$ cat config.mk
export PLATFORM = asap7
export DESIGN_NAME = rc_req_out_arb_flat
export DESIGN_NICKNAME = d
export VERILOG_FILES = /design/src/rtl/lotr_pkg.sv /design/src/rtl/rc_req_out_arb_if.sv /design/src/rtl/rc_req_fifo.sv /design/src/rtl/rc_req_out_arb.sv /design/src/flat_wrapper.sv
export SDC_FILE = /design/constraint.sdc
export NUM_CORES = 1
export LEC_CHECK = 0
export BUFFER_PORTS_ARGS = -buffer_cell BUFx2_ASAP7_75t_R
export CORE_MARGIN = 3
export CORE_UTILIZATION = 60
export CORNER = TC
export CTS_CLUSTER_DIAMETER = 30
export DETAILED_ROUTE_END_ITERATION = 10
export PLACE_DENSITY = 0.88
export SYNTH_ARGS = -nofsm -noshare
export SYNTH_HDL_FRONTEND = slang
export SYNTH_SLANG_ARGS = --single-unit
$ cat constraint.sdc
# times in ps, capacitances in fF
create_clock -name QClk -period 805 [get_ports QClk]
set_input_delay 161 -clock QClk [delete_from_list [all_inputs] [get_ports QClk]]
set_output_delay 161 -clock QClk [all_outputs]
set_load 3 [all_outputs]
$ cat src/rtl/lotr_pkg.sv
// Shared ring-controller types: opcode, ring request payload and local-arbiter defaults.
package lotr_pkg;

    typedef logic [2:0] t_opcode;
    localparam t_opcode NO_OP = 3'd0;

    typedef struct packed {
        logic [9:0]  requestor;
        t_opcode     opcode;
        logic [31:0] address;
        logic [31:0] data;
    } t_ring_req;

    localparam int RC_LCL_FIFO_DEPTH = 4;
    localparam int RC_STARVE_MAX     = 8;

endpackage

$ cat src/rtl/rc_req_out_arb_if.sv
// Request-side bus of the RingReqOut arbiter: pass-through input, core push port and ring output.
interface rc_req_out_arb_if;
    import lotr_pkg::*;

    logic        PtValidQ501H;
    logic [9:0]  PtRequestorQ501H;
    t_opcode     PtOpcodeQ501H;
    logic [31:0] PtAddressQ501H;
    logic [31:0] PtDataQ501H;

    logic        C2F_ReqValidQ500H;
    t_opcode     C2F_ReqOpcodeQ500H;
    logic [1:0]  C2F_ReqThreadIDQ500H;
    logic [31:0] C2F_ReqAddressQ500H;
    logic [31:0] C2F_ReqDataQ500H;
    logic        C2F_ReqStall;

    logic        RingReqOutValidQ502H;
    logic [9:0]  RingReqOutRequestorQ502H;
    t_opcode     RingReqOutOpcodeQ502H;
    logic [31:0] RingReqOutAddressQ502H;
    logic [31:0] RingReqOutDataQ502H;
    logic        StarveForceQ502H;

    modport master (
        output PtValidQ501H, PtRequestorQ501H, PtOpcodeQ501H, PtAddressQ501H, PtDataQ501H,
        output C2F_ReqValidQ500H, C2F_ReqOpcodeQ500H, C2F_ReqThreadIDQ500H,
        output C2F_ReqAddressQ500H, C2F_ReqDataQ500H,
        input  C2F_ReqStall,
        input  RingReqOutValidQ502H, RingReqOutRequestorQ502H, RingReqOutOpcodeQ502H,
        input  RingReqOutAddressQ502H, RingReqOutDataQ502H, StarveForceQ502H
    );

    modport slave (
        input  PtValidQ501H, PtRequestorQ501H, PtOpcodeQ501H, PtAddressQ501H, PtDataQ501H,
        input  C2F_ReqValidQ500H, C2F_ReqOpcodeQ500H, C2F_ReqThreadIDQ500H,
        input  C2F_ReqAddressQ500H, C2F_ReqDataQ500H,
        output C2F_ReqStall,
        output RingReqOutValidQ502H, RingReqOutRequestorQ502H, RingReqOutOpcodeQ502H,
        output RingReqOutAddressQ502H, RingReqOutDataQ502H, StarveForceQ502H
    );

endinterface

$ cat src/rtl/rc_req_fifo.sv
// Synchronous FIFO of ring requests with occupancy count; the head is read combinationally.
module rc_req_fifo
    import lotr_pkg::*;
#(
    parameter int DEPTH = RC_LCL_FIFO_DEPTH,
    localparam int AW   = $clog2(DEPTH),
    localparam int CW   = AW + 1
) (
    input  logic          clk,
    input  logic          rst_n,
    input  logic          push,
    input  t_ring_req     wdata,
    input  logic          pop,
    output t_ring_req     rdata,
    output logic [CW-1:0] count,
    output logic          full,
    output logic          empty
);

    t_ring_req         mem [DEPTH];
    logic [AW-1:0]     wr_ptr;
    logic [AW-1:0]     rd_ptr;
    logic              do_push;
    logic              do_pop;

    assign full    = (count == CW'(DEPTH));
    assign empty   = (count == '0);
    assign do_pop  = pop && !empty;
    // A pop in the same cycle frees the slot, so a push at full is still legal then.
    assign do_push = push && (!full || do_pop);
    assign rdata   = mem[rd_ptr];

    always_ff @(posedge clk) begin
        if (do_push) mem[wr_ptr] <= wdata;
    end

    always_ff @(posedge clk) begin
        if (!rst_n) begin
            wr_ptr <= '0;
            rd_ptr <= '0;
            count  <= '0;
        end else begin
            if (do_push) wr_ptr <= wr_ptr + 1'b1;
            if (do_pop)  rd_ptr <= rd_ptr + 1'b1;
            count <= count + CW'(do_push) - CW'(do_pop);
        end
    end

    a_no_overflow: assert property (@(posedge clk) disable iff (!rst_n) !(push && full && !pop));

endmodule

$ cat src/rtl/rc_req_out_arb.sv
// RingReqOut slot scheduler: pass-through traffic vs. buffered local core requests,
// with a one-entry delay slot so a starved local request can steal a single ring slot.
module rc_req_out_arb
    import lotr_pkg::*;
#(
    parameter int FIFO_DEPTH = RC_LCL_FIFO_DEPTH,
    parameter int STARVE_MAX = RC_STARVE_MAX
) (
    input  logic       QClk,
    input  logic       RstQnnnL,
    input  logic [7:0] CoreID,
    rc_req_out_arb_if.slave bus
);

    localparam int CW = $clog2(FIFO_DEPTH) + 1;
    localparam int SW = (STARVE_MAX > 1) ? $clog2(STARVE_MAX) : 1;
    localparam logic [SW-1:0] STARVE_LIM = SW'(STARVE_MAX - 1);

    typedef enum logic {DIRECT, DELAYED} t_state;

    t_state        state, state_nxt;
    t_ring_req     dly_req, dly_nxt;
    logic [SW-1:0] starve_cnt, starve_nxt;

    t_ring_req     pt_req, lcl_req, head;
    logic [CW-1:0] fifo_cnt;
    logic          fifo_full, fifo_empty;
    logic          pop, lcl_win;
    logic          win_valid, force_nxt;
    t_ring_req     win_req;

    logic          out_valid, out_force;
    t_ring_req     out_req;

    assign pt_req  = '{requestor: bus.PtRequestorQ501H, opcode: bus.PtOpcodeQ501H,
                       address: bus.PtAddressQ501H, data: bus.PtDataQ501H};
    assign lcl_req = '{requestor: {CoreID, bus.C2F_ReqThreadIDQ500H},
                       opcode: bus.C2F_ReqOpcodeQ500H,
                       address: bus.C2F_ReqAddressQ500H, data: bus.C2F_ReqDataQ500H};

    rc_req_fifo #(.DEPTH(FIFO_DEPTH)) u_fifo (
        .clk   (QClk),
        .rst_n (RstQnnnL),
        .push  (bus.C2F_ReqValidQ500H),
        .wdata (lcl_req),
        .pop   (pop),
        .rdata (head),
        .count (fifo_cnt),
        .full  (fifo_full),
        .empty (fifo_empty)
    );

    // One request may already be in flight when the core sees stall, hence DEPTH-1.
    assign bus.C2F_ReqStall = fifo_full || (fifo_cnt == CW'(FIFO_DEPTH - 1));

    always_comb begin
        state_nxt = state;
        dly_nxt   = dly_req;
        pop       = 1'b0;
        lcl_win   = 1'b0;
        win_valid = 1'b0;
        win_req   = '0;
        force_nxt = 1'b0;
        case (state)
            DIRECT: begin
                lcl_win = !fifo_empty && (!bus.PtValidQ501H || starve_cnt == STARVE_LIM);
                if (lcl_win) begin
                    pop       = 1'b1;
                    win_valid = 1'b1;
                    win_req   = head;
                    if (bus.PtValidQ501H) begin
                        dly_nxt   = pt_req;
                        state_nxt = DELAYED;
                        force_nxt = 1'b1;
                    end
                end else if (bus.PtValidQ501H) begin
                    win_valid = 1'b1;
                    win_req   = pt_req;
                end
            end
            DELAYED: begin
                win_valid = 1'b1;
                win_req   = dly_req;
                if (bus.PtValidQ501H) dly_nxt = pt_req;
                else                  state_nxt = DIRECT;
            end
            default: state_nxt = DIRECT;
        endcase

        starve_nxt = starve_cnt;
        if (fifo_empty || lcl_win)        starve_nxt = '0;
        else if (starve_cnt != STARVE_LIM) starve_nxt = starve_cnt + 1'b1;
    end

    always_ff @(posedge QClk) begin
        if (!RstQnnnL) begin
            state      <= DIRECT;
            dly_req    <= '0;
            starve_cnt <= '0;
            out_valid  <= 1'b0;
            out_req    <= '0;
            out_force  <= 1'b0;
        end else begin
            state      <= state_nxt;
            dly_req    <= dly_nxt;
            starve_cnt <= starve_nxt;
            out_valid  <= win_valid;
            out_req    <= win_req;
            out_force  <= force_nxt;
        end
    end

    assign bus.RingReqOutValidQ502H     = out_valid;
    assign bus.RingReqOutRequestorQ502H = out_req.requestor;
    assign bus.RingReqOutOpcodeQ502H    = out_req.opcode;
    assign bus.RingReqOutAddressQ502H   = out_req.address;
    assign bus.RingReqOutDataQ502H      = out_req.data;
    assign bus.StarveForceQ502H         = out_force;

endmodule

$ cat src/flat_wrapper.sv
// flat-port wrapper written by rule: the top's interface ports become plain ports
module rc_req_out_arb_flat import lotr_pkg::*;
#(
    parameter int FIFO_DEPTH = RC_LCL_FIFO_DEPTH,
    parameter int STARVE_MAX = RC_STARVE_MAX
)
  (QClk, RstQnnnL, CoreID, bus_PtValidQ501H, bus_PtRequestorQ501H, bus_PtOpcodeQ501H, bus_PtAddressQ501H, bus_PtDataQ501H, bus_C2F_ReqValidQ500H, bus_C2F_ReqOpcodeQ500H, bus_C2F_ReqThreadIDQ500H, bus_C2F_ReqAddressQ500H, bus_C2F_ReqDataQ500H, bus_C2F_ReqStall, bus_RingReqOutValidQ502H, bus_RingReqOutRequestorQ502H, bus_RingReqOutOpcodeQ502H, bus_RingReqOutAddressQ502H, bus_RingReqOutDataQ502H, bus_StarveForceQ502H);
  rc_req_out_arb_if bus_i ();
  input  logic QClk;
  input  logic RstQnnnL;
  input  logic [7:0] CoreID;
  input wire logic [$bits(bus_i.PtValidQ501H)-1:0] bus_PtValidQ501H;
  input wire logic [$bits(bus_i.PtRequestorQ501H)-1:0] bus_PtRequestorQ501H;
  input wire logic [$bits(bus_i.PtOpcodeQ501H)-1:0] bus_PtOpcodeQ501H;
  input wire logic [$bits(bus_i.PtAddressQ501H)-1:0] bus_PtAddressQ501H;
  input wire logic [$bits(bus_i.PtDataQ501H)-1:0] bus_PtDataQ501H;
  input wire logic [$bits(bus_i.C2F_ReqValidQ500H)-1:0] bus_C2F_ReqValidQ500H;
  input wire logic [$bits(bus_i.C2F_ReqOpcodeQ500H)-1:0] bus_C2F_ReqOpcodeQ500H;
  input wire logic [$bits(bus_i.C2F_ReqThreadIDQ500H)-1:0] bus_C2F_ReqThreadIDQ500H;
  input wire logic [$bits(bus_i.C2F_ReqAddressQ500H)-1:0] bus_C2F_ReqAddressQ500H;
  input wire logic [$bits(bus_i.C2F_ReqDataQ500H)-1:0] bus_C2F_ReqDataQ500H;
  output wire logic [$bits(bus_i.C2F_ReqStall)-1:0] bus_C2F_ReqStall;
  output wire logic [$bits(bus_i.RingReqOutValidQ502H)-1:0] bus_RingReqOutValidQ502H;
  output wire logic [$bits(bus_i.RingReqOutRequestorQ502H)-1:0] bus_RingReqOutRequestorQ502H;
  output wire logic [$bits(bus_i.RingReqOutOpcodeQ502H)-1:0] bus_RingReqOutOpcodeQ502H;
  output wire logic [$bits(bus_i.RingReqOutAddressQ502H)-1:0] bus_RingReqOutAddressQ502H;
  output wire logic [$bits(bus_i.RingReqOutDataQ502H)-1:0] bus_RingReqOutDataQ502H;
  output wire logic [$bits(bus_i.StarveForceQ502H)-1:0] bus_StarveForceQ502H;
  assign bus_i.PtValidQ501H = bus_PtValidQ501H;
  assign bus_i.PtRequestorQ501H = bus_PtRequestorQ501H;
  assign bus_i.PtOpcodeQ501H = bus_PtOpcodeQ501H;
  assign bus_i.PtAddressQ501H = bus_PtAddressQ501H;
  assign bus_i.PtDataQ501H = bus_PtDataQ501H;
  assign bus_i.C2F_ReqValidQ500H = bus_C2F_ReqValidQ500H;
  assign bus_i.C2F_ReqOpcodeQ500H = bus_C2F_ReqOpcodeQ500H;
  assign bus_i.C2F_ReqThreadIDQ500H = bus_C2F_ReqThreadIDQ500H;
  assign bus_i.C2F_ReqAddressQ500H = bus_C2F_ReqAddressQ500H;
  assign bus_i.C2F_ReqDataQ500H = bus_C2F_ReqDataQ500H;
  assign bus_C2F_ReqStall = bus_i.C2F_ReqStall;
  assign bus_RingReqOutValidQ502H = bus_i.RingReqOutValidQ502H;
  assign bus_RingReqOutRequestorQ502H = bus_i.RingReqOutRequestorQ502H;
  assign bus_RingReqOutOpcodeQ502H = bus_i.RingReqOutOpcodeQ502H;
  assign bus_RingReqOutAddressQ502H = bus_i.RingReqOutAddressQ502H;
  assign bus_RingReqOutDataQ502H = bus_i.RingReqOutDataQ502H;
  assign bus_StarveForceQ502H = bus_i.StarveForceQ502H;
  rc_req_out_arb #(.FIFO_DEPTH(FIFO_DEPTH), .STARVE_MAX(STARVE_MAX)) u_core (.QClk(QClk), .RstQnnnL(RstQnnnL), .CoreID(CoreID), .bus(bus_i));
endmodule
$ cat asap7_excerpts/config.mk
# From asap7/config.mk (excerpt)
# A value set with ?= is a default, which the design's own settings replace.
export DONT_USE_CELLS          = *x1p*_ASAP7* *xp*_ASAP7*
export DONT_USE_CELLS          += SDF* ICG*
export IO_PLACER_H             ?= M4
export IO_PLACER_V             ?= M5
export PLACE_DENSITY ?= 0.60
export MIN_ROUTING_LAYER       ?= M2
export MIN_CLK_ROUTING_LAYER   ?= M4
export MAX_ROUTING_LAYER       ?= M7
$ cat asap7_excerpts/tech.lef
# From asap7/lef/asap7_tech_1x_201209.lef (excerpt)
LAYER M2
  TYPE ROUTING ;
  DIRECTION HORIZONTAL ;
  WIDTH 0.018 ;
  PITCH 0.045 0.036 ;
END M2
LAYER M3
  TYPE ROUTING ;
  DIRECTION VERTICAL ;
  PITCH 0.036 ;
  WIDTH 0.018 ;
END M3
LAYER M4
  TYPE ROUTING ;
  DIRECTION HORIZONTAL ;
  PITCH 0.048 ;
  WIDTH 0.024 ;
END M4
LAYER M5
  TYPE ROUTING ;
  DIRECTION VERTICAL ;
  PITCH 0.048 ;
  WIDTH 0.024 ;
END M5
LAYER M6
  TYPE ROUTING ;
  DIRECTION HORIZONTAL ;
  PITCH 0.064 ;
  WIDTH 0.032 ;
END M6
LAYER M7
  TYPE ROUTING ;
  DIRECTION VERTICAL ;
  PITCH 0.064 ;
  WIDTH 0.032 ;
  TYPE ROUTING ;
  DIRECTION VERTICAL ;
END M7
# From asap7/lef/asap7sc7p5t_28_R_1x_220121a.lef (excerpt)
SITE asap7sc7p5t
  CLASS CORE ;
  SIZE 0.054 BY 0.270 ;
END asap7sc7p5t
$ cat asap7_excerpts/setRC.tcl
# From asap7/setRC.tcl (excerpt)
# kohm/um and fF/um, for estimates until the routed wires are extracted.
set_layer_rc -layer M2 -resistance 4.62311E-02 -capacitance 1.84542E-01
set_layer_rc -layer M3 -resistance 3.63251E-02 -capacitance 1.53955E-01
set_layer_rc -layer M4 -resistance 2.03083E-02 -capacitance 1.89434E-01
set_layer_rc -layer M5 -resistance 1.93005E-02 -capacitance 1.71593E-01
set_layer_rc -layer M6 -resistance 1.18619E-02 -capacitance 1.76146E-01
set_layer_rc -layer M7 -resistance 1.25311E-02 -capacitance 1.47030E-01
set_wire_rc -signal -resistance 3.23151E-02 -capacitance 1.73323E-01
set_wire_rc -clock -resistance 5.13971E-02 -capacitance 1.44549E-01
$ cat asap7_excerpts/cells.lib
/* Parts of the Liberty data used for synthesis and timing (excerpt, values as in the source).
   Cells: for some kinds of gate, the type with the most total area after synthesis (run 1). Some
   cells of the worst setup path after synthesis (run 1) are included. Delay tables are given for
   some arcs of that path, cut to the rows and columns near its slews and loads. Of an arc's
   conditions, only those that set its delay on the path are kept. Further tables are examples, with
   their first few index points only. All files have the units and conditions of the first. Other
   cells, attributes and tables are omitted. */
/* asap7/lib/NLDM/asap7sc7p5t_OA_RVT_TT_nldm_211120.lib.gz */
library (asap7sc7p5t_OA_RVT_TT_nldm_211120) {
  delay_model : table_lookup;
  capacitive_load_unit (1,ff);
  leakage_power_unit : "1pW";
  time_unit : "1ps";
  voltage_unit : "1V";
  nom_temperature : 25;
  nom_voltage : 0.7;
  operating_conditions (PVT_0P7V_25C) {
    process : 1;
    temperature : 25;
    voltage : 0.7;
  }
  lu_table_template (delay_template_7x7_x1) {
    variable_1 : input_net_transition;
    variable_2 : total_output_net_capacitance;
  }
  cell (OA211x2_ASAP7_75t_R) {
    area : 0.11664;
    leakage_power () {
      value : 158.446;
    }
    pin (Y) {
      direction : output;
      function : "(A1 * B * C) + (A2 * B * C)";
    }
    pin (A1) {
      direction : input;
      capacitance : 0.488092;
    }
    pin (A2) {
      direction : input;
      capacitance : 0.516908;
    }
    pin (B) {
      direction : input;
      capacitance : 0.393812;
    }
    pin (C) {
      direction : input;
      capacitance : 0.404454;
    }
  }
  cell (OA31x2_ASAP7_75t_R) {
    area : 0.2187;
    pin (Y) {
      direction : output;
      function : "(A1 * B1) + (A2 * B1) + (A3 * B1)";
      timing () {
        related_pin : "B1";
        timing_sense : positive_unate;
        timing_type : combinational;
        when : "(A1 * !A2 * !A3)";
        cell_fall (delay_template_7x7_x1) {
          index_1 ("5, 10");
          index_2 ("5.76, 11.52");
          values ( \
            "37.0893, 47.7973", \
            "38.7167, 49.4156" \
          );
        }
      }
    }
    pin (A1) {
      direction : input;
      capacitance : 0.881756;
    }
    pin (A2) {
      direction : input;
      capacitance : 0.886317;
    }
    pin (A3) {
      direction : input;
      capacitance : 1.06364;
    }
    pin (B1) {
      direction : input;
      capacitance : 0.5018;
    }
  }
}
/* asap7/lib/NLDM/asap7sc7p5t_SEQ_RVT_TT_nldm_220123.lib */
library (asap7sc7p5t_SEQ_RVT_TT_nldm_220123) {
  power_lut_template (passive_power_template_7x1) {
    variable_1 : input_transition_time;
  }
  cell (DFFHQNx1_ASAP7_75t_R) {
    area : 0.2916;
    leakage_power () {
      value : 229.737;
    }
    pin (QN) {
      direction : output;
      function : "IQN";
    }
    pin (CLK) {
      direction : input;
      capacitance : 0.474736;
      internal_power () {
        when : "(!D * !QN)";
        fall_power (passive_power_template_7x1) {
          index_1 ("5, 10, 20");
          values ( \
            "0.573837, 0.570405, 0.564506" \
          );
        }
      }
    }
    pin (D) {
      direction : input;
      capacitance : 0.558822;
    }
    ff (IQN,IQNN) {
      clocked_on : "CLK";
      next_state : "!D";
    }
  }
}
/* asap7/lib/NLDM/asap7sc7p5t_SIMPLE_RVT_TT_nldm_211120.lib.gz */
library (asap7sc7p5t_SIMPLE_RVT_TT_nldm_211120) {
  lu_table_template (delay_template_7x7_x1) {
    variable_1 : input_net_transition;
    variable_2 : total_output_net_capacitance;
  }
  power_lut_template (power_template_7x7_x1) {
    variable_1 : input_transition_time;
    variable_2 : total_output_net_capacitance;
  }
  cell (AND2x2_ASAP7_75t_R) {
    area : 0.08748;
    pin (Y) {
      direction : output;
      function : "(A * B)";
      timing () {
        related_pin : "B";
        timing_sense : positive_unate;
        timing_type : combinational;
        cell_rise (delay_template_7x7_x1) {
          index_1 ("5, 10");
          index_2 ("1.44, 2.88");
          values ( \
            "19.3874, 22.9997", \
            "21.042, 24.6474" \
          );
        }
      }
    }
    pin (A) {
      direction : input;
      capacitance : 0.483326;
    }
    pin (B) {
      direction : input;
      capacitance : 0.526322;
    }
  }
  cell (AND4x1_ASAP7_75t_R) {
    area : 0.10206;
    leakage_power () {
      value : 92.1278;
    }
    pin (Y) {
      direction : output;
      function : "(A * B * C * D)";
      internal_power () {
        related_pin : "D";
        rise_power (power_template_7x7_x1) {
          index_1 ("5, 10");
          index_2 ("0.72, 1.44, 2.88");
          values ( \
            "0.0956356, 0.0990217, 0.103446", \
            "0.0926141, 0.0959057, 0.100256" \
          );
        }
      }
    }
    pin (A) {
      direction : input;
      capacitance : 0.59462;
    }
    pin (B) {
      direction : input;
      capacitance : 0.552521;
    }
    pin (C) {
      direction : input;
      capacitance : 0.549304;
    }
    pin (D) {
      direction : input;
      capacitance : 0.567779;
    }
  }
  cell (FAx1_ASAP7_75t_R) {
    area : 0.20412;
    pin (CON) {
      direction : output;
      function : "(!A * !B) + (!A * !CI) + (!B * !CI)";
      timing () {
        related_pin : "B";
        timing_sense : negative_unate;
        timing_type : combinational;
        when : "(!A * CI)";
        cell_rise (delay_template_7x7_x1) {
          index_1 ("20, 40, 80");
          index_2 ("0.72, 1.44");
          values ( \
            "25.1712, 31.0582", \
            "31.3969, 37.3889", \
            "40.8673, 48.7859" \
          );
        }
      }
    }
    pin (SN) {
      direction : output;
      function : "(A * B * !CI) + (A * !B * CI) + (!A * B * CI) + (!A * !B * !CI)";
    }
    pin (A) {
      direction : input;
      capacitance : 1.82696;
    }
    pin (B) {
      direction : input;
      capacitance : 1.99671;
    }
    pin (CI) {
      direction : input;
      capacitance : 1.49446;
    }
  }
  cell (NOR2x1_ASAP7_75t_R) {
    area : 0.08748;
    pin (Y) {
      direction : output;
      function : "(!A * !B)";
      timing () {
        related_pin : "B";
        timing_sense : negative_unate;
        timing_type : combinational;
        cell_fall (delay_template_7x7_x1) {
          index_1 ("20, 40");
          index_2 ("1.44, 2.88");
          values ( \
            "14.8341, 19.867", \
            "19.5744, 26.2043" \
          );
        }
      }
    }
    pin (A) {
      direction : input;
      capacitance : 1.00136;
    }
    pin (B) {
      direction : input;
      capacitance : 1.01718;
    }
  }
  cell (XNOR2x2_ASAP7_75t_R) {
    area : 0.16038;
    pin (Y) {
      direction : output;
      function : "(A * B) + (!A * !B)";
      timing () {
        related_pin : "B";
        timing_sense : negative_unate;
        timing_type : combinational;
        when : "!A";
        cell_rise (delay_template_7x7_x1) {
          index_1 ("10, 20");
          index_2 ("1.44, 2.88");
          values ( \
            "29.7374, 33.0178", \
            "32.7222, 36.0274" \
          );
        }
      }
    }
    pin (A) {
      direction : input;
      capacitance : 0.972655;
    }
    pin (B) {
      direction : input;
      capacitance : 0.940348;
    }
  }
}
# Word-level counts from Yosys, hierarchy flattened
# Memory sizes are Yosys's and may differ from the RTL's. A register that Yosys moved wholly into a read port is not among the register bits.
# Cells that the tools add are included.
classes:
  add_sub_neg: 5
  n_eq_ne: 5
  n_mux: 18
  bitwise_logic: 2
  reduce_logical: 13
ops:
  columns: ["operator", "count"]
  rows:
  - ["$mux W77", 4]
  - ["$pmux W77 S2", 2]
  - ["$mux W1", 8]
  - ["$eq A3 B3 Y1 const B", 2]
  - ["$add A2 B1 Y2 const B", 2]
  - ["$logic_or A1 B1 Y1", 4]
  - ["$mux W2", 2]
  - ["$pmux W1 S2", 2]
  - ["$reduce_or A2 Y1", 2]
  - ["$add A3 B1 Y3", 1]
  - ["$add A3 B1 Y3 const B", 1]
  - ["$eq A3 B2 Y1 const B", 1]
  - ["$logic_and A1 B1 Y1", 3]
  - ["$logic_not A1 Y1", 3]
  - ["$logic_not A3 Y1", 1]
  - ["$ne A3 B3 Y1 const B", 1]
  - ["$sub A3 B1 Y3", 1]
  - ["$ne A2 B1 Y1 const B", 1]
  - ["$not A1 Y1", 2]
totals:
  register_bits: 167
  mem_bits_rw: 308
  input_bits: 158
  out_inout_bits: 80
  wordCells: 59
  mem_count: 1
mem_list:
  columns: ["memory", "depth", "width", "rd", "rd_ports_with_merged_regs", "write_ports", "line_no", "source"]
  rows:
  - ["u_core.u_fifo.mem", 4, 77, 1, 1, 1, "rc_req_fifo.sv:20", "t_ring_req mem [DEPTH];"]

# Depth between registers and ports, before layout
# Gate-level depths: netlist (run 1).
depth:
  ltp_word: 10
  mapped_depth: 9
  depth_no_buf: 8

# Modules after synthesis
# A second synthesis (run 1) with hierarchy kept.
unflattened:
  cells_unflattened: 2635
  area_unflattened_um2: 332.745
modules_own_cells:
  columns: ["module", "instances", "cells_each", "area_each_um2", "seq_area_each_um2"]
  rows:
  - ["rc_req_fifo", 1, 1655, 208.567, 92.437]
  - ["rc_req_out_arb", 1, 980, 124.178, 46.656]

# Worst setup path before layout (run 1)
# Ideal clock, no wire load.
synth_timing:
  kind: "in2reg"
  from: "input port bus_PtValidQ501H"
  to: "register u_core.u_fifo.count[2]"
  setup_time_ps: 17.3
  arrival_ps: 390.4
  required_ps: 787.7
  slack_ps: 397.2
  stages: 8
  n_path_buf: 0
  cell_sequence: "OA31x2 OA211x2 NOR3x1 NOR2x1 FAx1 XNOR2x2 XNOR2x2 AND2x2"
synth_between:
  elab_chain_len: 10
synth_rtl:
  columns: ["element", "line_no", "source"]
  rows:
  - ["start, declared", "flat_wrapper.sv:12", "input wire logic [$bits(bus_i.PtValidQ501H)-1:0] bus_PtValidQ501H;"]
  - ["$logic_not A1 Y1 *", "rc_req_out_arb.sv:66", "lcl_win = !fifo_empty && (!bus.PtValidQ501H || starve_cnt == STARVE_LIM);"]
  - ["$logic_or A1 B1 Y1 *", "rc_req_out_arb.sv:66", null]
  - ["$logic_and A1 B1 Y1 *", "rc_req_out_arb.sv:66", null]
  - ["$mux W1 *", "rc_req_out_arb.sv:67", "if (lcl_win) begin"]
  - ["$mux W1 *", "rc_req_out_arb.sv:64", "case (state)"]
  - ["$logic_and A1 B1 Y1 *", "rc_req_fifo.sv:28", "assign do_pop = pop && !empty;"]
  - ["$logic_or A1 B1 Y1", "rc_req_fifo.sv:30", "assign do_push = push && (!full || do_pop);"]
  - ["$logic_and A1 B1 Y1", "rc_req_fifo.sv:30", null]
  - ["$add A3 B1 Y3", "rc_req_fifo.sv:45", "count <= count + CW'(do_push) - CW'(do_pop);"]
  - ["$sub A3 B1 Y3 *", "rc_req_fifo.sv:45", null]
  - ["end signal, assigned", "rc_req_fifo.sv:45", null]
  - ["end, declared", "rc_req_fifo.sv:15", "output logic [CW-1:0] count,"]
# Mark *: on every way between the ends. The rest lies on a longest branch, timed or not.
# A chain may end at the register's enable or synchronous reset.

# Final worst setup path (run 1)
layout_timing:
  from: "input port bus_PtValidQ501H"
  to: "memory u_core.u_fifo.mem[0][9] (netlist name)"
layout_between:
  elab_chain_len: 10
layout_rtl:
  columns: ["element", "line_no", "source"]
  rows:
  - ["$logic_not A1 Y1", "rc_req_out_arb.sv:66", null]
  - ["$logic_or A1 B1 Y1", "rc_req_out_arb.sv:66", null]
  - ["$logic_and A1 B1 Y1", "rc_req_out_arb.sv:66", null]
  - ["$mux W1", "rc_req_out_arb.sv:67", null]
  - ["$mux W1", "rc_req_out_arb.sv:64", null]
  - ["$logic_and A1 B1 Y1", "rc_req_fifo.sv:28", null]
  - ["$logic_or A1 B1 Y1", "rc_req_fifo.sv:30", null]
  - ["$logic_and A1 B1 Y1", "rc_req_fifo.sv:30", null]
  - ["$mux W1", "rc_req_fifo.sv:34", "if (do_push) mem[wr_ptr] <= wdata;"]
  - ["$mux W1 (implied by the code)", "rc_req_fifo.sv:34", null]
  - ["end, declared", "rc_req_fifo.sv:20", null]
# Every way passes these cells.

# The excerpt's cells in the synthesized netlist (run 1)
synth_cell_usage:
  columns: ["cell", "count", "area_um2"]
  rows:
  - ["DFFHQNx1", 477, 139.093]
  - ["AND4x1", 308, 31.434]
  - ["OA211x2", 250, 29.160]
  - ["NOR2x1", 8, 0.700]
  - ["AND2x2", 6, 0.525]
  - ["XNOR2x2", 3, 0.481]
  - ["OA31x2", 1, 0.219]
  - ["FAx1", 1, 0.204]
  - ["types not in the excerpt (28)", 1379, 111.100]
  - ["all cells", 2433, 312.916]

# Slew, load and delay along the worst setup path after synthesis (run 1)
# Ideal clock, no wire load.
synth_path_start:
  kind: "in2reg"
  port_arrival_ps: 161.0
synth_path_arcs:
  columns: ["cell", "arc", "edges", "input_transition_ps", "fanout", "load_fF", "arc_delay_ps"]
  rows:
  - ["OA31x2", "B1->Y", "fall->fall", 0.0, 5, 5.78, 35.5]
  - ["OA211x2", "A2->Y", "fall->fall", 27.5, 2, 1.74, 39.1]
  - ["NOR3x1", "C->Y", "fall->rise", 16.6, 2, 2.13, 20.7]
  - ["NOR2x1", "B->Y", "rise->fall", 28.8, 1, 2.00, 19.1]
  - ["FAx1", "B->CON", "fall->rise", 20.6, 1, 0.94, 27.2]
  - ["XNOR2x2", "B->Y", "rise->fall", 45.7, 1, 0.84, 41.4]
  - ["XNOR2x2", "B->Y", "fall->rise", 11.0, 1, 0.53, 27.9]
  - ["AND2x2", "B->Y", "rise->rise", 8.7, 1, 0.56, 18.4]
synth_capture:
  arrival_ps: 390.4
  required_ps: 787.7
  slack_ps: 397.2

==> reports/qor.yml, run 1 <==
critPathKind: "input port to register"
port_buffers: 237
critPathLaunchType: "input port"
final_nets: 2631
final.setup.tns_ps: 0
fin_skew_ps: 12.9
core_um2: 511
hold_viol_final: 0
clockRootBuffer: "BUFx8"
yosysSeqAreaShare_pct: 44.5
min_period_ps: 612
cts_hold_buf: 0
num_vias: 22900
clk_latency_ps: 101
vias_per_cell: 8.64
ant_nets: 0
path_max_fanout: 161
ys_types: 36
ys_warn_count: 1
worstPathArrival_ps: 692
grt_max_degree: 210
fin_cells: 2655
rows: 83
violations: "slew limit"
post-route-util_pct: 63.7
ir_drop_v: 0.00255
status: "finished with violations"
cts_sinks: 477
syn_nets: 2592
dr.pass1.iters: 5
maxCapViolations: 0
wirelength_um: 7490
syn_inst: 2433
grtUsageTotal_pct: 10.2
cts_tree: "done"
htree_levels: 1
final_max_slew_viol_count: 123
drc: 0
drive_gt1_share_pct: 27.5
synth-main-ff-cell: "DFFHQNx1"
grt_pass1_wl_um: 11100
cts_made_buffers: 25
synth-seq-cells: 477
fmax_mhz: 1630
drtIter0Drc: 889
ctsResizeCount: 0
post-route-period-util_pct: 76.0
async_flop_share_pct: 0
ios: 238
cp-end-kind: "register"
grt_pass1_vias: 20000
place_inst: 2609
nFillCells: 2333
die_w_um: 28.8
place_congestion: 0.551
num_antenna_cells: 0
synth_area_um2: 313
synth.avg_cell_area_um2: 0.129
setup-violations-final: 0
crit_required_ps: 885
p_per_area_mw_per_mm2: 7460
hpwl_um: 4530
rsz0062_at_grt: "false"
fp.dieH_um: 28.8
syn2layout_area_growth_pct: 3.91
start_util_pct: 61.3
cts_setup_buffers: 0
clk_pin_slew_ps: 17
wl_per_cell_um: 2.82
fp.dieArea_um2: 832
grt_remaining_overflow: 0
worst_pin_slew_ps: 592
holdCritPathClass: "register to register"
leakage_uw: 0.281
clockBufferDepth: 3
maxSlewHeadroom_pct: -84.9
kinds of logic after synthesis:
family | after synthesis | share of synthesized area [%]
xor+xnor | 3 | 0.154
simple gates | 505 | 16.1
fa+ha+maj | 1 | 0.0652
buf+inv | 723 | 14.0
compound gates | 724 | 25.2
flops | 477 | 44.5
sequential cells by signal, indices dropped and copies added, names as in the netlist, named ones only:
signal / count
u_core.starve_cnt: 3
u_core.dly_req: 77
u_core.bus.RingReqOutRequestorQ502H: 10
u_core.u_fifo.wr_ptr: 2
u_core.bus.RingReqOutValidQ502H: 1
u_core.bus.RingReqOutDataQ502H: 32
u_core.u_fifo.rd_ptr: 2
u_core.state: 1
u_core.bus.RingReqOutAddressQ502H: 32
u_core.u_fifo.count: 3
u_core.bus.RingReqOutOpcodeQ502H: 3
u_core.bus.StarveForceQ502H: 1
u_core.u_fifo.mem: 308
layout make-up:
type                    instances  area [um2]  area share (%)
repair buffers                260        20.6            6.33
inverters                     475        20.8            6.39
clock buffers                  34        8.91            2.74
multi-input cells            1233         130            40.0
flip-flops and latches        477         139            42.8
well taps                     166        4.84            1.49
clock inverters                10       0.875           0.269
power breakdown:
group	total [uW]	internal, uW	switching [uW]
clock network	480	237	243
logic	746	380	366
registers	1200	1090	108
total	2420	1710	716
routing by layer:
layer | routed length (um) | vias to the layer above | global-route usage, %
M2 | 2280 | 11900 | 22.2
M6 | 12 | 0 | 0
M7 | 0 | - | 0
M3 | 3520 | 2193 | 20.4
M5 | 410 | 14 | 3.36
M4 | 1270 | 260 | 3.68
M1 | - | 8557 | -
cells in the mapped netlist (all sizes together), types with 4 or more instances:
cell type / instances / share of area, %
AO221: 77 / 3.6
AO32: 59 / 2.2
BUF: 248 / 7.4
NAND2: 157 / 4.4
INV: 475 / 6.6
AND4: 308 / 10
NOR3: 5 / 0.30
AO21: 326 / 9.5
NOR2: 8 / 0.22
DFFHQN: 477 / 44
NAND3: 4 / 0.37
AND2: 6 / 0.17
OA211: 250 / 9.3
OA21: 4 / 0.13
AND3: 9 / 0.33
worst paths after layout:
check | from | end | slack [ps] | depth (start not counted)
max | bus_PtValidQ501H | u_core.u_fifo.mem[0][9] | 193 | 6
min | u_core.dly_req[12] | u_core.bus.RingReqOutDataQ502H[12] | 64 | 2
max reg2reg | u_core.u_fifo.count[0] | u_core.u_fifo.mem[0][9] | 243 | 5
min reg2reg | u_core.dly_req[12] | u_core.bus.RingReqOutDataQ502H[12] | 64 | 2
metrics by stage:
stage | total power (uW) | hold WS, ps | setup WS (ps) | cell area [um2]
6_report | 2420 | 63.5 | 193 | 325
3_3_place_gp | 1940 | 64.9 | 227 | 314
2_1_floorplan | 1880 | 63.6 | 397 | 313
3_5_place_dp | 1960 | 64.8 | 223 | 314
4_1_cts | 2420 | 62.1 | 322 | 324
5_1_grt | 2490 | 64.8 | 279 | 325
cells in the final DEF (no fill, tap or decap), types with 2 or more instances in the layout:
| cell type | count |
|---|---|
| BUFx8 | 3 |
| NOR3x1 | 4 |
| INVx3 | 8 |
| INVx1 | 474 |
| BUFx2 | 239 |
| AO21x2 | 90 |
| BUFx4f | 4 |
| AND2x2 | 6 |
| BUFx3 | 14 |
| OR3x1 | 3 |
| OR2x2 | 2 |
| BUFx10 | 3 |
| NAND2x1 | 156 |
| AO221x2 | 10 |
| BUFx24 | 3 |
| AND3x4 | 2 |
| NAND3x2 | 4 |
| AND3x1 | 7 |
| OA211x2 | 250 |
| NOR2x1 | 8 |
| OA21x2 | 4 |
| OAI21x1 | 3 |
| AO21x1 | 236 |
| BUFx16f | 22 |
| AND4x1 | 308 |
| DFFHQNx1 | 475 |
| AO32x1 | 59 |
| BUFx6f | 6 |
| INVx8 | 2 |
| XNOR2x2 | 3 |
| AO221x1 | 67 |
| AO31x2 | 2 |
critical path: stages:
cell,delay (ps)
BUFx2,51
INVx1,42
OR4x1,76
BUFx6f,56
AND4x1,90
AO21x1,21
Note: power is estimated with default switching activity, not from simulation.
==> run 2, diff against run 1 <==
--- a/config.mk
+++ b/config.mk
@@ -7,11 +7,11 @@
 export LEC_CHECK = 0
 export BUFFER_PORTS_ARGS = -buffer_cell BUFx2_ASAP7_75t_R
 export CORE_MARGIN = 3
-export CORE_UTILIZATION = 60
+export CORE_UTILIZATION = 54
 export CORNER = TC
 export CTS_CLUSTER_DIAMETER = 30
 export DETAILED_ROUTE_END_ITERATION = 10
-export PLACE_DENSITY = 0.88
+export PLACE_DENSITY = 0.84
 export SYNTH_ARGS = -nofsm -noshare
 export SYNTH_HDL_FRONTEND = slang
 export SYNTH_SLANG_ARGS = --single-unit
==> constraint.sdc (replaced) <==
# times in ps, capacitances in fF
create_clock -name QClk -period 515 [get_ports QClk]
set_input_delay 103 -clock QClk [delete_from_list [all_inputs] [get_ports QClk]]
set_output_delay 103 -clock QClk [all_outputs]
set_load 3 [all_outputs]
==> run 2 against run 1 <==
  * The flow still finishes with violations (slew limit)
  * Sequential share of layout area shrank 0.33 points
  * Die area grew 8.8%
  * Sequential cell count unchanged
  * Cell area grew 0.78%
  * Critical path type is now register to register
==> reports/qor.yml, run 2 (synthesized netlist as in run 1, its figures left out) <==
cts_setup_buffers: 0
critPathLaunchType: "register"
vias_per_cell: 8.65
final_max_slew_viol_count: 30
fp.dieH_um: 30.1
grt_pass1_vias: 20600
grt_max_degree: 141
drc: 0
dr.pass1.iters: 5
p_per_area_mw_per_mm2: 11700
maxCapViolations: 0
dr_wl_m3_um: 3570
critPathKind: "register to register"
final_nets: 2646
grt_remaining_overflow: 0
wirelength_um: 7690
num_antenna_cells: 0
worst-path-buf-inv: 1
nFillCells: 2819
fp.dieArea_um2: 904
drtIter0Drc: 865
ctsResizeCount: 0
clockRootBuffer: "BUFx8"
rsz0062_at_grt: "false"
num_vias: 23200
reg_top3: "u_core.u_fifo.mem (308), u_core.dly_req (77)"
worst_pin_slew_ps: 329
maxSlewHeadroom_pct: -2.72
cp-end-kind: "register"
crit_path_top_delay_cell: "DFFHQNx1"
min_period_ps: 425
post-route-period-util_pct: 82.5
worstPathArrival_ps: 506
mostFrequentLayoutCells: "475 x DFFHQNx1, 474 x INVx1, 308 x AND4x1"
rows: 88
path_cells: "NAND2x2, OA21x2, BUFx6f, AND4x1, AO21x1"
hpwl_um: 4750
crit_required_ps: 596
grtUsageTotal_pct: 9.67
largest_register: "u_core.u_fifo.mem"
cts_made_buffers: 26
ios: 238
ant_nets: 0
hold_viol_final: 0
cts_sinks: 477
grt_pass1_wl_um: 11400
clk_pin_slew_ps: 18
cts_tree: "done"
drive_gt1_share_pct: 27.9
final.setup.tns_ps: 0
start_util_pct: 54.8
wl_m2_um: 2420
htree_levels: 1
status: "finished with violations"
core_um2: 571
wl_m4_um: 1290
rr_worst_depth: 5
worst-path-stages: 5
clockBufferDepth: 3
timing.final.ws_setup_ps: 90.3
final_common_cell: "DFFHQNx1"
fmax_mhz: 2350
port_buffers: 237
leakage_uw: 0.285
fin_area_um2: 328
setup-violations-final: 0
holdCritPathClass: "input port to register"
clk_latency_ps: 99
place_congestion: 0.558
critPathTopFamily: "simple AND/OR/NAND/NOR gates"
place_area_um2: 316
violations: "slew limit"
cts_hold_buf: 0
syn2layout_area_growth_pct: 4.72
post-place-ws_ps: 54.8
fin_skew_ps: 9.74
largest_reg_flops: 308
wl_per_cell_um: 2.87
min_path_cells: 2
die_w_um: 30.1
critical-path-max-stage-delay_ps: 82
ir_drop_v: 0.00377
path_max_fanout: 132
[run 2: cell types whose count changed in the layout (fill, tap and decap cells not counted), sizes merged]
cell,delta
CKINVDC,+1
INV,-9
BUF,+22
[run 2: worst paths after layout]
check | startpoint | end | slack, ps
min reg2reg | u_core.dly_req[11] | u_core.bus.RingReqOutDataQ502H[11] | 65
max | u_core.u_fifo.count[0] | u_core.u_fifo.mem[2][29] | 90
max reg2reg | u_core.u_fifo.count[0] | u_core.u_fifo.mem[2][29] | 90
min | bus_PtAddressQ501H[14] | u_core.dly_req[46] | 23
[run 2: metal layers]
layer  global-route usage [%]  part of all wire (%)  up-vias
M6                          0                     0        0
M5                       2.98                   5.3        4
M3                       19.2                    46     2081
M2                       21.1                    31    12300
M4                       3.90                    17      238
M7                          0                     0        -
M1                          -                     -     8585
[run 2: final cells by class]
class	count	area, um2	area share [%]
clock buffer	42	10.1	3.07
clock inverter	2	0.423	0.129
inverter	475	20.8	6.35
multi-input combinational	1233	130	39.7
sequential	477	139	42.5
tap	176	5.13	1.57
timing repair buffer	274	22.1	6.75
[run 2: where the power goes]
group	total, uW	leakage [uW]	switching [uW]	internal [uW]
combinational	1180	0.162	579	596
sequential	1870	0.108	163	1710
clock	782	0.0156	378	404
[run 2: metrics by stage]
stage / hold slack [ps] / total power (uW) / util, % / instances
3_5_place_dp: 64.9 / 3060 / 55.4 / 2633
6_report: 23.3 / 3830 / 57.4 / 2679
2_1_floorplan: 63.6 / 2940 / - / 2433
4_1_cts: 19.0 / 3810 / 57.2 / 2677
3_3_place_gp: 64.9 / 3040 / 55.4 / 2633
5_1_grt: 18.4 / 3920 / 57.4 / 2679
==> run 3, diff against run 2 <==
--- a/config.mk
+++ b/config.mk
@@ -7,11 +7,11 @@
 export LEC_CHECK = 0
 export BUFFER_PORTS_ARGS = -buffer_cell BUFx2_ASAP7_75t_R
 export CORE_MARGIN = 3
-export CORE_UTILIZATION = 54
+export CORE_UTILIZATION = 60
 export CORNER = TC
 export CTS_CLUSTER_DIAMETER = 30
 export DETAILED_ROUTE_END_ITERATION = 10
-export PLACE_DENSITY = 0.84
+export PLACE_DENSITY = 0.88
 export SYNTH_ARGS = -nofsm -noshare
 export SYNTH_HDL_FRONTEND = slang
 export SYNTH_SLANG_ARGS = --single-unit
==> constraint.sdc (replaced) <==
# times in ps, capacitances in fF
create_clock -name QClk -period 420 [get_ports QClk]
set_input_delay 84 -clock QClk [delete_from_list [all_inputs] [get_ports QClk]]
set_output_delay 84 -clock QClk [all_outputs]
set_load 3 [all_outputs]
==> run 3 against run 2 <==
  * The flow now finishes without violations
  * Cell area grew 0.95%
  * Routed wire length shrank 0.88%
  * Critical path type unchanged
  * Sequential cell count is the same
  * Total power grew 25%
  * Maximum frequency grew 2.2%
  * Worst hold slack lost 20 ps
  * Combinational power grew 23%
  * Via count shrank 0.59%
  * Sequential power grew 22%
  * Clock skew grew 2.5 ps
  * Core utilization grew 7.4 points
==> reports/qor.yml, run 3 (synthesized netlist as in run 1, its figures left out) <==
maxCapViolations: 0
num_antenna_cells: 0
grt_pass1_vias: 20400
ios: 238
drc: 0
final_nets: 2661
path_max_fanout: 122
fin_cells: 2688
status: "completed"
place_inst: 2634
grtUsageTotal_pct: 10.4
rr_worst_depth: 5
clk_pin_slew_ps: 22
endpoint: "u_core.u_fifo.mem[0][29]"
top_usage_layer: "M2"
largest_reg_flops: 308
worstPathArrival_ps: 494
clockBufferDepth: 3
ir_drop_v: 0.00617
post-route-util_pct: 64.8
start_util_pct: 61.3
ant_nets: 0
vias_per_cell: 8.57
final_common_cell: "DFFHQNx1"
maxSlewHeadroom_pct: 5.32
hpwl_um: 4750
fmax_mhz: 2410
totalPowerFinal_uw: 4790
drtIter0Drc: 986
clockRootBuffer: "BUFx8"
place_congestion: 0.556
post-route-period-util_pct: 99.0
mostFrequentLayoutCells: "475 x DFFHQNx1, 474 x INVx1, 308 x AND4x1"
path_cells: "NAND2x2, OA21x2, BUFx10, AND4x1, AO21x1"
reg_top3: "u_core.u_fifo.mem (308), u_core.dly_req (77)"
htree_levels: 1
largest_register: "u_core.u_fifo.mem"
grt_pass1_wl_um: 11300
grt_use_m3_pct: 20.8
die_w_um: 28.8
cts_sinks: 477
post-place-ws_ps: 33.9
p_per_area_mw_per_mm2: 14500
cp-startpoint: "u_core.u_fifo.count[0]"
rsz0062_at_grt: "false"
port_buffers: 237
critPathLaunchType: "register"
grt_max_degree: 123
critical-path-max-stage-delay_ps: 82
leakage_uw: 0.291
rows: 83
fp.dieArea_um2: 832
critPathTopFamily: "simple AND/OR/NAND/NOR gates"
grtUsagem4_pct: 4.53
reg2reg_from: "u_core.u_fifo.count[0]"
rrSetupSlack_ps: 4
cts_setup_buffers: 0
fin_skew_ps: 12.3
grt_remaining_overflow: 0
syn2layout_area_growth_pct: 5.71
worst-path-stages: 5
dr.pass1.iters: 6
setup-violations-final: 0
final_max_slew_viol_count: 0
cts_tree: "done"
worst_pin_slew_ps: 303
critPathKind: "register to register"
hold_viol_final: 0
final.setup.tns_ps: 0
worst-path-buf-inv: 1
core_um2: 511
crit_required_ps: 499
r2r-end: "u_core.u_fifo.mem[0][29]"
cts_made_buffers: 26
timing.final.ws_setup_ps: 4.40
cp-end-kind: "register"
wl_per_cell_um: 2.83
fp.dieH_um: 28.8
clk_latency_ps: 102
holdCritPathClass: "input port to register"
num_vias: 23000
globalRoutem2Util_pct: 21.8
min_period_ps: 416
wirelength_um: 7620
crit_path_top_delay_cell: "DFFHQNx1"
drive_gt1_share_pct: 28.4
## run 3: through the flow
step / hold slack, ps / area, um2
finish: 3.07 / 331
global route: -0.0148 / 331
CTS: 0.707 / 330
detailed placement: 64.8 / 318
global placement: 64.8 / 318
floorplan: 63.6 / 313
## run 3: final cells by class
type,instances,area (um2)
Clock buffer,42,11.3
Fill cell,2394,180
Sequential cell,477,139
Clock inverter,6,0.758
Inverter,475,20.8
Tap cell,166,4.84
Timing Repair Buffer,289,23.9
Multi-Input combinational cell,1233,130
## run 3: worst min-delay path by stage
stage	from	to	slack (ps)	cells after the start
3_3_place_gp	u_core.u_fifo.mem[2][35]	u_core.u_fifo.mem[2][35]	65	2
6_report	bus_PtDataQ501H[11]	u_core.dly_req[11]	3	2
3_5_place_dp	u_core.u_fifo.mem[3][29]	u_core.u_fifo.mem[3][29]	65	2
4_1_cts	bus_PtAddressQ501H[6]	u_core.dly_req[38]	0.7	2
2_1_floorplan	u_core.u_fifo.mem[2][0]	u_core.u_fifo.mem[2][0]	64	2
5_1_grt	bus_PtDataQ501H[5]	u_core.dly_req[5]	-0.01	2
## run 3: what timing repair did
action,in CTS,in global routing
hold buffers,0,6
hold endpoints to repair,0,6
gates resized for setup,0,0
## run 3: where the power goes
group / leakage (uW) / switching [uW] / internal [uW] / total [uW]
logic: 0.165 / 712 / 738 / 1450
clock network: 0.0183 / 476 / 574 / 1050
registers: 0.108 / 201 / 2090 / 2290
total: 0.291 / 1390 / 3400 / 4790
## run 3: routing by layer
metal	wire (um)	part of all wire, %
M5	450	5.9
M4	1290	17
M2	2280	30
M6	3	0.039
M3	3600	47
M7	0	0
